<file path="src/rtl/uart_rx_fifo.sv">
// rtl/uart_rx_fifo.sv - 16x-oversampled UART receiver with first-word-fall-through receive FIFO
// Define UART_RX_PARITY_EN for 8E1 framing with a parity_error pulse; default build is 8N1.
module uart_rx_fifo #(
    parameter int DATA_BITS  = 8,
    parameter int FIFO_DEPTH = 16,
    parameter int OVERSAMPLE = 16
) (
    input  logic                 clk,
    input  logic                 reset,
    input  logic                 serial_in,
    input  logic                 en_16_x_baud,
    input  logic                 read_buffer,
    output logic [DATA_BITS-1:0] data_out,
    output logic                 buffer_data_present,
    output logic                 buffer_half_full,
    output logic                 buffer_full,
    output logic                 framing_error,
`ifdef UART_RX_PARITY_EN
    output logic                 parity_error,
`endif
    output logic                 overrun
);
    localparam int AW = $clog2(FIFO_DEPTH);
    localparam int CW = $clog2(OVERSAMPLE);
    localparam int BW = $clog2(DATA_BITS);
    localparam logic [CW-1:0] HALF_BIT = CW'(OVERSAMPLE / 2 - 1);
    localparam logic [CW-1:0] FULL_BIT = CW'(OVERSAMPLE - 1);
    localparam logic [BW-1:0] LAST_BIT = BW'(DATA_BITS - 1);
    localparam logic [AW:0]   DEPTH_C  = (AW+1)'(FIFO_DEPTH);
    localparam logic [AW:0]   HALF_C   = (AW+1)'(FIFO_DEPTH / 2);

    typedef enum logic [2:0] {
        IDLE, START, DATA, STOP, BRK
`ifdef UART_RX_PARITY_EN
        , PARITY
`endif
    } state_t;

    state_t               state;
    logic [1:0]           sync;
    logic                 rx_s;
    logic [CW-1:0]        tick_cnt;
    logic [BW-1:0]        bit_cnt;
    logic [DATA_BITS-1:0] shift;
    logic                 push_req;
`ifdef UART_RX_PARITY_EN
    logic                 par_bit;
`endif

    assign rx_s = sync[1];

    always_ff @(posedge clk) begin
        if (reset) sync <= 2'b11;
        else       sync <= {sync[0], serial_in};
    end

    always_ff @(posedge clk) begin
        push_req      <= 1'b0;
        framing_error <= 1'b0;
`ifdef UART_RX_PARITY_EN
        parity_error  <= 1'b0;
`endif
        if (reset) begin
            state    <= IDLE;
            tick_cnt <= '0;
            bit_cnt  <= '0;
            shift    <= '0;
`ifdef UART_RX_PARITY_EN
            par_bit  <= 1'b0;
`endif
        end else if (en_16_x_baud) begin
            case (state)
                IDLE: if (!rx_s) begin
                    state    <= START;
                    tick_cnt <= '0;
                end
                START: if (tick_cnt == HALF_BIT) begin
                    tick_cnt <= '0;
                    bit_cnt  <= '0;
                    state    <= rx_s ? IDLE : DATA;
                end else tick_cnt <= tick_cnt + 1'b1;
                DATA: if (tick_cnt == FULL_BIT) begin
                    tick_cnt <= '0;
                    shift    <= {rx_s, shift[DATA_BITS-1:1]};
                    if (bit_cnt == LAST_BIT) begin
`ifdef UART_RX_PARITY_EN
                        state <= PARITY;
`else
                        state <= STOP;
`endif
                    end else bit_cnt <= bit_cnt + 1'b1;
                end else tick_cnt <= tick_cnt + 1'b1;
`ifdef UART_RX_PARITY_EN
                PARITY: if (tick_cnt == FULL_BIT) begin
                    tick_cnt <= '0;
                    par_bit  <= rx_s;
                    state    <= STOP;
                end else tick_cnt <= tick_cnt + 1'b1;
`endif
                STOP: if (tick_cnt == FULL_BIT) begin
                    tick_cnt <= '0;
                    if (rx_s) begin
                        state <= IDLE;
`ifdef UART_RX_PARITY_EN
                        if (^{shift, par_bit}) parity_error <= 1'b1;
                        else                   push_req     <= 1'b1;
`else
                        push_req <= 1'b1;
`endif
                    end else begin
                        framing_error <= 1'b1;
                        state         <= BRK;
                    end
                end else tick_cnt <= tick_cnt + 1'b1;
                // A held-low line after a bad stop bit reports only once.
                BRK: if (rx_s) state <= IDLE;
                default: state <= IDLE;
            endcase
        end
    end

    logic [DATA_BITS-1:0] ram [FIFO_DEPTH];
    logic [AW-1:0]        wr_ptr, rd_ptr;
    logic [AW:0]          count;
    logic                 do_push, do_pop;

    assign do_pop  = read_buffer && (count != '0);
    assign do_push = push_req && ((count != DEPTH_C) || do_pop);

    always_ff @(posedge clk) begin
        if (do_push) ram[wr_ptr] <= shift;
    end

    always_ff @(posedge clk) begin
        if (reset) begin
            wr_ptr  <= '0;
            rd_ptr  <= '0;
            count   <= '0;
            overrun <= 1'b0;
        end else begin
            overrun <= push_req && !do_push;
            if (do_push) wr_ptr <= wr_ptr + 1'b1;
            if (do_pop)  rd_ptr <= rd_ptr + 1'b1;
            case ({do_push, do_pop})
                2'b10:   count <= count + (AW+1)'(1);
                2'b01:   count <= count - (AW+1)'(1);
                default: count <= count;
            endcase
        end
    end

    assign buffer_data_present = (count != '0);
    assign buffer_half_full    = (count >= HALF_C);
    assign buffer_full         = (count == DEPTH_C);
    assign data_out            = buffer_data_present ? ram[rd_ptr] : '0;
endmodule
</file>
<file path="config.mk">
export PLATFORM = asap7
export DESIGN_NAME = uart_rx_fifo
export DESIGN_NICKNAME = d
export VERILOG_FILES = /design/src/rtl/uart_rx_fifo.sv
export SDC_FILE = /design/constraint.sdc
export NUM_CORES = 1
export LEC_CHECK = 0
export BUFFER_PORTS_ARGS = -buffer_cell BUFx3_ASAP7_75t_R
export CAP_MARGIN = 0
export CORE_ASPECT_RATIO = 0.8
export CORE_MARGIN = 2
export CORE_UTILIZATION = 50
export CORNER = TC
export CTS_BUF_LIST = BUFx2_ASAP7_75t_R BUFx4_ASAP7_75t_R BUFx8_ASAP7_75t_R
export DETAILED_ROUTE_END_ITERATION = 10
export PLACE_DENSITY = 0.71
export SLEW_MARGIN = 20
export SYNTH_ARGS = -nofsm -noshare
export SYNTH_HDL_FRONTEND = slang
export SYNTH_SLANG_ARGS = --single-unit
</file>
<file path="constraint.sdc">
# times in ps, capacitances in fF
create_clock -name clk -period 460 [get_ports clk]
set_clock_uncertainty 15 [all_clocks]
set_input_delay 46 -clock clk [delete_from_list [all_inputs] [get_ports clk]]
set_output_delay 46 -clock clk [all_outputs]
set_load 2 [all_outputs]
</file>
== Word-level counts from Yosys, hierarchy flattened ==
Memories as Yosys holds them, arrays and structs flattened. A register that Yosys moved wholly into a read port is not among the register bits.
Index checks and enable logic that the tools add are counted.

* Output and inout bits: 13
* Input bits: 5
* Logic and storage cells: 81
* RAM bits: 128
* Bits in registers: 36
* Memories: 1

{| class="wikitable"
|+ Memory list
! name !! words !! width !! read ports !! clocked after memory_dff !! wr ports !! line !! text
|-
| ram || 16 || 8 || 1 || 1 || 1 || 122 || <nowiki>logic [DATA_BITS-1:0] ram [FIFO_DEPTH];</nowiki>
|}

* $add $sub $neg: 6
* Bitwise operators: 3
* Muxes and demuxes: 25
* Reductions and logical operators: 16
* $lt $le $gt $ge: 1
* Equality and inequality tests: 18

{| class="wikitable"
|+ Operators by type and width
! cell !! number
|-
| two-way mux 3 bit || 10
|-
| two-way mux 4 bit || 5
|-
| one-hot mux 3 bit (5 select lines) || 1
|-
| != test 2 bit (second input constant) || 7
|-
| adder 4 x 1 -> 4 bit (second input constant) || 3
|-
| one-hot mux 4 bit (3 select lines) || 1
|-
| one-hot mux 5 bit (2 select lines) || 1
|-
| two-way mux 8 bit || 1
|-
| AND reduction 7 bit || 1
|-
| equality test 3 x 2 -> 1 bit (second input constant) || 2
|-
| equality test 3 bit (second input constant) || 2
|-
| one-hot mux 3 bit (2 select lines) || 1
|-
| AND reduction 3 bit || 2
|-
| adder 5 x 1 -> 5 bit (second input constant) || 1
|-
| equality test 5 bit (second input constant) || 1
|-
| greater-or-equal comparator 5 x 4 -> 1 bit (second input constant) || 1
|-
| != test 5 bit (second input constant) || 1
|-
| AND reduction 5 bit || 1
|-
| nonzero test 5 bit || 1
|-
| subtractor 5 x 1 -> 5 bit (second input constant) || 1
|-
| equality test 4 x 3 -> 1 bit (second input constant) || 1
|-
| equality test 4 bit (second input constant) || 1
|-
| two-way mux 1 bit || 4
|-
| nonzero test 2 bit || 2
|-
| other kinds (13) || 17
|}

== Depth between registers and ports, before layout ==
Gate-level depths: netlist of run 1.

* Word-level depth: 6
* Depth in mapped cells: 10

== Worst setup path after synthesis of run 1 ==
OpenSTA, ideal clock, no wires.

* Kind: register to register
* Start: register count[3]
* End: register count[3]
* Stages on the path, launching flop included: 11
* Arrival time: 349.8 ps
* Slack: 73.7 ps
* Buffers on the path: 1
* Setup time: 21.5 ps
* Clock period less this slack: 386.3 ps
* Required time: 423.5 ps
* Cell sequence: DFFHQNx1 BUFx6f AND5x1 NOR3x1 FAx1 INVx1 FAx1 INVx1 OA211x2 OR3x1 AOI21x1

* Cells in the longest elaborated chain, start to end: 6
* Elaborated cells between the ends (all ways): 11

{| class="wikitable"
|+ RTL lines
! item !! line !! text
|-
| start, declared || 124 || <nowiki>logic [AW:0] count;</nowiki>
|-
| start signal, assigned || 145 || <nowiki>2'b10: count <= count + (AW+1)'(1);</nowiki>
|-
| start signal, assigned || 146 || <nowiki>2'b01: count <= count - (AW+1)'(1);</nowiki>
|-
| start signal, assigned || 147 || <nowiki>default: count <= count;</nowiki>
|-
| nonzero test 5 bit || 127 || <nowiki>assign do_pop = read_buffer && (count != '0);</nowiki>
|-
| logical AND 1 bit || 127 ||
|-
| logical OR 1 bit || 128 || <nowiki>assign do_push = push_req && ((count != DEPTH_C) || do_pop);</nowiki>
|-
| logical AND 1 bit || 128 ||
|-
| equality test 2 x 1 -> 1 bit / equality test 2 bit (equally long branches) || 144 || <nowiki>case ({do_push, do_pop})</nowiki>
|-
| one-hot mux 5 bit (2 select lines) / nonzero test 2 bit (equally long branches) || n/a ||
|}

Several ways; a longest one is shown, not always the timed one.
A chain may end at the register's enable or synchronous reset.

==> results of run 1 <==
## cells in the final DEF (no fill, tap or decap), types with 5 or more instances in the layout
master,instances
BUFx2,9
BUFx3,31
OAI21x1,5
AO21x1,41
INVx1,102
DFFHQNx1,167
AOI21x1,53
AND3x1,30
AND2x2,50
OR3x1,46
AO32x1,8
OA21x2,95
NOR2x1,25
NAND2x1,138
OA211x2,75
AND4x1,9
BUFx8,16
## registers in the layout, indices dropped and copies added, names as in the netlist, named ones only
| signal | flops |
|---|---|
| overrun | 1 |
| bit_cnt | 3 |
| sync | 2 |
| count | 5 |
| rd_ptr | 4 |
| state | 3 |
| ram | 128 |
| push_req | 1 |
| wr_ptr | 4 |
| framing_error | 1 |
| tick_cnt | 4 |
| shift | 8 |
## tightest hold or removal path, cell delays in order
cell and delay [ps]:
BUFx2 13, BUFx3 20, AND4x1 31, AOI211x1 11
## cell usage after synthesis, types with 2 or more instances
| master | instances |
|---|---|
| AOI221x1 | 2 |
| NOR2x1 | 25 |
| NAND2x1 | 138 |
| XNOR2x2 | 4 |
| NAND2x2 | 4 |
| AOI21x1 | 53 |
| OR3x1 | 46 |
| FAx1 | 2 |
| AND4x1 | 9 |
| OR2x2 | 3 |
| BUFx12f | 3 |
| BUFx2 | 56 |
| AO32x1 | 8 |
| AND2x2 | 50 |
| DFFHQNx1 | 168 |
| AOI211x1 | 4 |
| OA211x2 | 75 |
| AND5x1 | 4 |
| BUFx6f | 5 |
| AO21x1 | 41 |
| INVx1 | 103 |
| BUFx5 | 2 |
| OA21x2 | 95 |
| AND3x1 | 30 |
| NOR3x1 | 3 |
| OAI21x1 | 5 |
## stage by stage
step / power (mW) / area [um^2]
after floorplan: 0.843 / 120
after detailed placement: 0.931 / 119
after CTS: 1.24 / 125
after global routing: 1.28 / 125
final: 1.24 / 125
after global placement: 0.932 / 119
## metal layers
| metal | track usage [%] | share of wire (%) |
|---|---|---|
| M7 | 0.0296 | 0 |
| M6 | 0.0159 | 0 |
| M5 | 1.55 | 1.5 |
| M4 | 1.74 | 8.5 |
| M3 | 13.5 | 45 |
| M2 | 20.1 | 45 |
## kinds of logic after synthesis
logic type | synth area share [%]
adders and majority gates | 0.341
buffers and inverters | 8.71
and+or+nand+nor | 23.6
AOI/OAI and AO/OA | 25.8
DFF | 40.9
xor gates and xnor gates | 0.670
## power breakdown
group	internal [mW]	switching (mW)
Clock	0.139	0.181
Combinational	0.229	0.226
Sequential	0.453	0.0152
## worst paths after layout
| path | startpoint | endpoint | cells past startpoint |
|---|---|---|---|
| max reg2reg | count[3]$_SDFFE_PP0P_ | count[3]$_SDFFE_PP0P_ | 10 |
| max | register | data_out[1] | 6 |
| min reg2reg | sync[0]$_SDFF_PP1_ | sync[1]$_SDFF_PP1_ | 1 |
| min | en_16_x_baud | bit_cnt[2]$_SDFFE_PP0P_ | 4 |
## layout make-up
class	count	area (um^2)	share of cell area, %
Clock buffer	17	2.90	2.32
Clock inverter	15	2.08	1.66
Inverter	103	4.52	3.61
Multi-Input combinational cell	604	60.3	48.1
Sequential cell	168	49.0	39.1
Tap cell	100	2.92	2.33
Timing Repair Buffer	41	3.57	2.85
## repair_timing
item                                   in CTS  in global routing
setup endpoints to repair                   2                  2
setup buffers                               3                  0
endpoints found under the hold margin      14                  0
hold buffers                                9                  0
resized for setup                           0                  1
==> flow_metrics.py, run 1 <==
metrics = {
    "drt": {
        "dr.pass1.iters": 4,
        "drc": 0,
        "drt_iter0_drc": 269,
        "wl_per_cell_um": 2.28,
        "routed_wl_um": 2390,
        "vias_per_cell": 7.68,
        "wl_m3_um": 1070,
        "antenna_left": 0,
        "wl_m4_um": 203,
        "wl_m2_um": 1090,
        "vias": 8048,
    },
    "timing": {
        "max_slew_margin_pct": 43.4,
        "whs_ps": 11.4,
        "min_period_ps": 455,
        "maxSlewViolCount": 0,
        "worst_slack_ps": 4.92,
        "tightest_slew_ps": 181,
        "setup_violations": 0,
        "final.setup.tns_ps": 0,
        "fmax_mhz": 2200,
        "rsz0062_at_grt": "no",
        "hold_viol": 0,
        "min_period_over_period_pct": 98.9,
    },
    "cts": {
        "clk_pin_slew_worst_paths_ps": 21,
        "clock-sinks": 168,
        "cts_root_buffer": "BUFx4",
        "cts_max_path_buffers": 2,
        "cts_tree": "done",
        "cts_max_level": 4,
        "numCtsBuffers": 17,
        "clock_latency_ps": 81,
    },
    "yosys": {
        "synth.top_cell.area_share_pct": 40.9,
        "synth_nets": 949,
        "synth_top_cell_by_area": "DFFHQNx1",
        "ys_seq_area_share_pct": 40.9,
        "yosys_warnings": 1,
        "yosys_most_used_dff": "DFFHQNx1",
        "syn-cell-area_um2": 120,
        "netlist_instances": 942,
        "yosys_register_bits": 168,
        "synth_area_leaders": "DFFHQNx1 (41%), NAND2x1 (10%), OA21x2 (8.1%)",
        "synthDistinctLibCells": 30,
        "async_flop_share_pct": 0,
        "syn_area_per_cell_um2": 0.127,
    },
    "global_routing": {
        "grt_pass1_vias": 6923,
        "grt_use_total_pct": 7.56,
        "gr-total-overflow": 0,
        "grt_first_pass_wirelength_um": 3700,
        "grt_max_degree": 52,
    },
    "worst_setup_path": {
        "critPathRequiredTime_ps": 399,
        "critical-path-top-delay-family": "compound AO/OA/AOI/OAI gates",
        "critPathKind": "reg -> out",
        "critPathBufInv": 2,
        "start_kind": "register",
        "arrival_ps": 394,
        "cpPeakStageDelay_ps": 79,
        "crit_chain": "BUFx10 > OA211x2 > AO21x1 > OA21x2 > AO32x1 > BUFx3",
        "worst-path-max-fanout": 51,
        "reg2reg_slack_ps": 38,
        "end_kind": "primary output",
        "worst_path_max_delay_cell": "DFFHQNx3",
    },
    "place": {
        "dpl.hpwl_um": 1610,
        "dp_slack_ps": 54.2,
        "io_buffer_count": 17,
        "dp_cells": 1004,
        "gp_congestion": 0.563,
    },
    "finish": {
        "final_core_util_pct": 53.9,
        "instances_no_fill": 1048,
        "nFillCells": 1182,
        "n_antenna_cell": 0,
        "drive_gt1_share_pct": 32.4,
        "nNetsFinal": 942,
        "area_growth_pct": 4.68,
    },
    "floorplan": {
        "ioPinCount": 18,
        "core_area_um2": 233,
        "die_area_um2": 380,
        "start_util_pct": 51.5,
        "rows": 50,
        "dieHeight_um": 17.8,
        "die_x_um": 21.3,
    },
    "pwr": {
        "max-vdd-ir-drop_v": 0.00319,
        "pwr_density_cell_mw_per_mm2": 9920,
        "total_leakage_power_nw": 128,
    },
    "run": {
        "drv_cap": 0,
    },
    "status": {
        "status": "complete, no violations",
    },
    "hold_path": {
        "hp-class": "in -> reg",
    },
}
Power figures use the tool's default switching activity.
==> run 2: changes to the inputs <==
CORE_UTILIZATION = 45   (was 50)
PLACE_DENSITY = 0.66   (was 0.71)
==> flow_metrics.py, run 2 (same netlist as run 1, synthesis figures left out) <==
metrics = {
    "global_routing": {
        "grt_use_total_pct": 7.13,
        "gr-total-overflow": 0,
        "grt_pass1_vias": 6747,
        "grt_max_degree": 93,
        "grt_first_pass_wirelength_um": 3720,
    },
    "timing": {
        "rsz0062_at_grt": "no",
        "hold_viol": 0,
        "max_slew_margin_pct": 39.6,
        "setup_violations": 0,
        "min_period_ps": 453,
        "fmax_mhz": 2210,
        "min_period_over_period_pct": 98.5,
        "whs_ps": 11.6,
        "maxSlewViolCount": 0,
        "final.setup.tns_ps": 0,
        "tightest_slew_ps": 193,
    },
    "cts": {
        "cts_max_path_buffers": 2,
        "numCtsBuffers": 17,
        "cts_max_level": 4,
        "clk_pin_slew_worst_paths_ps": 20,
        "cts_root_buffer": "BUFx4",
        "clock-sinks": 168,
        "cts_tree": "done",
        "clock_latency_ps": 83,
    },
    "worst_setup_path": {
        "crit_chain": "BUFx5 > OA211x2 > AO21x1 > OA21x2 > AO32x1 > BUFx3",
        "end_kind": "primary output",
        "critPathBufInv": 2,
        "critical-path-top-delay-family": "compound AO/OA/AOI/OAI gates",
        "worst-path-max-fanout": 36,
        "start_kind": "register",
        "critPathRequiredTime_ps": 399,
        "worst_path_max_delay_cell": "DFFHQNx3",
        "cpPeakStageDelay_ps": 86,
        "arrival_ps": 392,
        "critPathKind": "reg -> out",
    },
    "finish": {
        "drive_gt1_share_pct": 32.2,
        "stdcell_area_um2": 125,
        "top_register": "ram",
        "area_growth_pct": 4.46,
        "nNetsFinal": 940,
        "largestRegisters": "ram: 128 flops, shift: 8 flops, count: 5 flops",
        "largest_reg_flops": 128,
        "nFillCells": 1365,
        "n_antenna_cell": 0,
        "layout_commonest_cell": "DFFHQNx1",
        "instances_no_fill": 1051,
        "multi_input_area_um2": 60.3,
        "seq_area_um2": 49.0,
        "final_core_util_pct": 48.2,
        "final_cell_mix": "DFFHQNx1 (167), NAND2x1 (138), INVx1 (102)",
    },
    "pwr": {
        "total_leakage_power_nw": 129,
        "max-vdd-ir-drop_v": 0.00261,
        "pwr_density_cell_mw_per_mm2": 9930,
    },
    "hold_path": {
        "hp-class": "in -> reg",
    },
    "drt": {
        "antenna_left": 0,
        "drc": 0,
        "routed_wl_um": 2510,
        "vias": 8038,
        "vias_per_cell": 7.65,
        "wl_per_cell_um": 2.38,
        "drt_iter0_drc": 214,
        "dr.pass1.iters": 3,
    },
    "floorplan": {
        "start_util_pct": 46.1,
        "rows": 53,
        "die_x_um": 22.2,
        "core_area_um2": 260,
        "dieHeight_um": 18.6,
        "die_area_um2": 413,
        "ioPinCount": 18,
    },
    "place": {
        "placed_cell_area_um2": 120,
        "io_buffer_count": 17,
        "dp_cells": 1010,
        "gp_congestion": 0.576,
        "dpl.hpwl_um": 1610,
    },
    "status": {
        "status": "complete, no violations",
    },
    "run": {
        "drv_cap": 0,
    },
}
[run 2: cell types whose count changed in the layout (fill, tap and decap cells not counted), sizes merged]
cell and delta:
CKINVDC -3, BUF +1, INV -1
[run 2: through the flow]
step	setup WS, ps	power [mW]
after floorplan	73.7	0.843
after global placement	58.0	0.931
after detailed placement	52.8	0.931
after CTS	6.55	1.23
after global routing	0.0499	1.27
final	6.91	1.24
[run 2: cell type report]
| class | instances | area share, % |
|---|---|---|
| clock buffers | 20 | 2.66 |
| clock inverters | 11 | 0.723 |
| inverters | 103 | 3.61 |
| multi-input cells | 604 | 48.2 |
| flip-flops and latches | 168 | 39.2 |
| well taps | 106 | 2.47 |
| repair buffers | 39 | 3.11 |
[run 2: final timing paths]
kind,endpoint,slack (ps),cells after the start,start
setup / recovery,data_out[1],7,6,register
hold / removal,framing_error$_SDFF_PP0_,12,4,en_16_x_baud
setup reg to reg,count[3]$_SDFFE_PP0P_,53,9,count[3]$_SDFFE_PP0P_
hold reg to reg,sync[1]$_SDFF_PP1_,31,1,sync[0]$_SDFF_PP1_
[run 2: layer usage]
layer	wire (um)	track usage, %	up-vias
M2	1160	18.8	4447
M4	211	2.10	34
M7	0	0	-
M6	0	0	0
M5	38	1.45	0
M3	1090	12.4	418
M1	-	-	3139
[run 2: power by group]
group | total, mW | internal (mW) | leakage (nW) | switching [mW]
logic | 0.459 | 0.231 | 86.9 | 0.228
registers | 0.469 | 0.454 | 36.4 | 0.0157
clock network | 0.313 | 0.148 | 5.51 | 0.165
total | 1.24 | 0.833 | 129 | 0.408
[run 2: timing repair]
action | 4_1_cts | 5_1_grt
hold buffers | 9 | 0
endpoints found under the hold margin | 14 | 0
resized for setup | 0 | 7
setup buffers | 0 | 0
endpoints found under the setup margin | 0 | 8
[run 2: worst reg2reg max path, stage delays in order (launching register included)]
cell,delay [ps]
DFFHQNx1,76
AND5x1,67
NOR3x1,44
FAx1,44
INVx1,21
FAx1,29
INVx1,13
OA211x2,41
OR3x1,33
AOI21x1,13
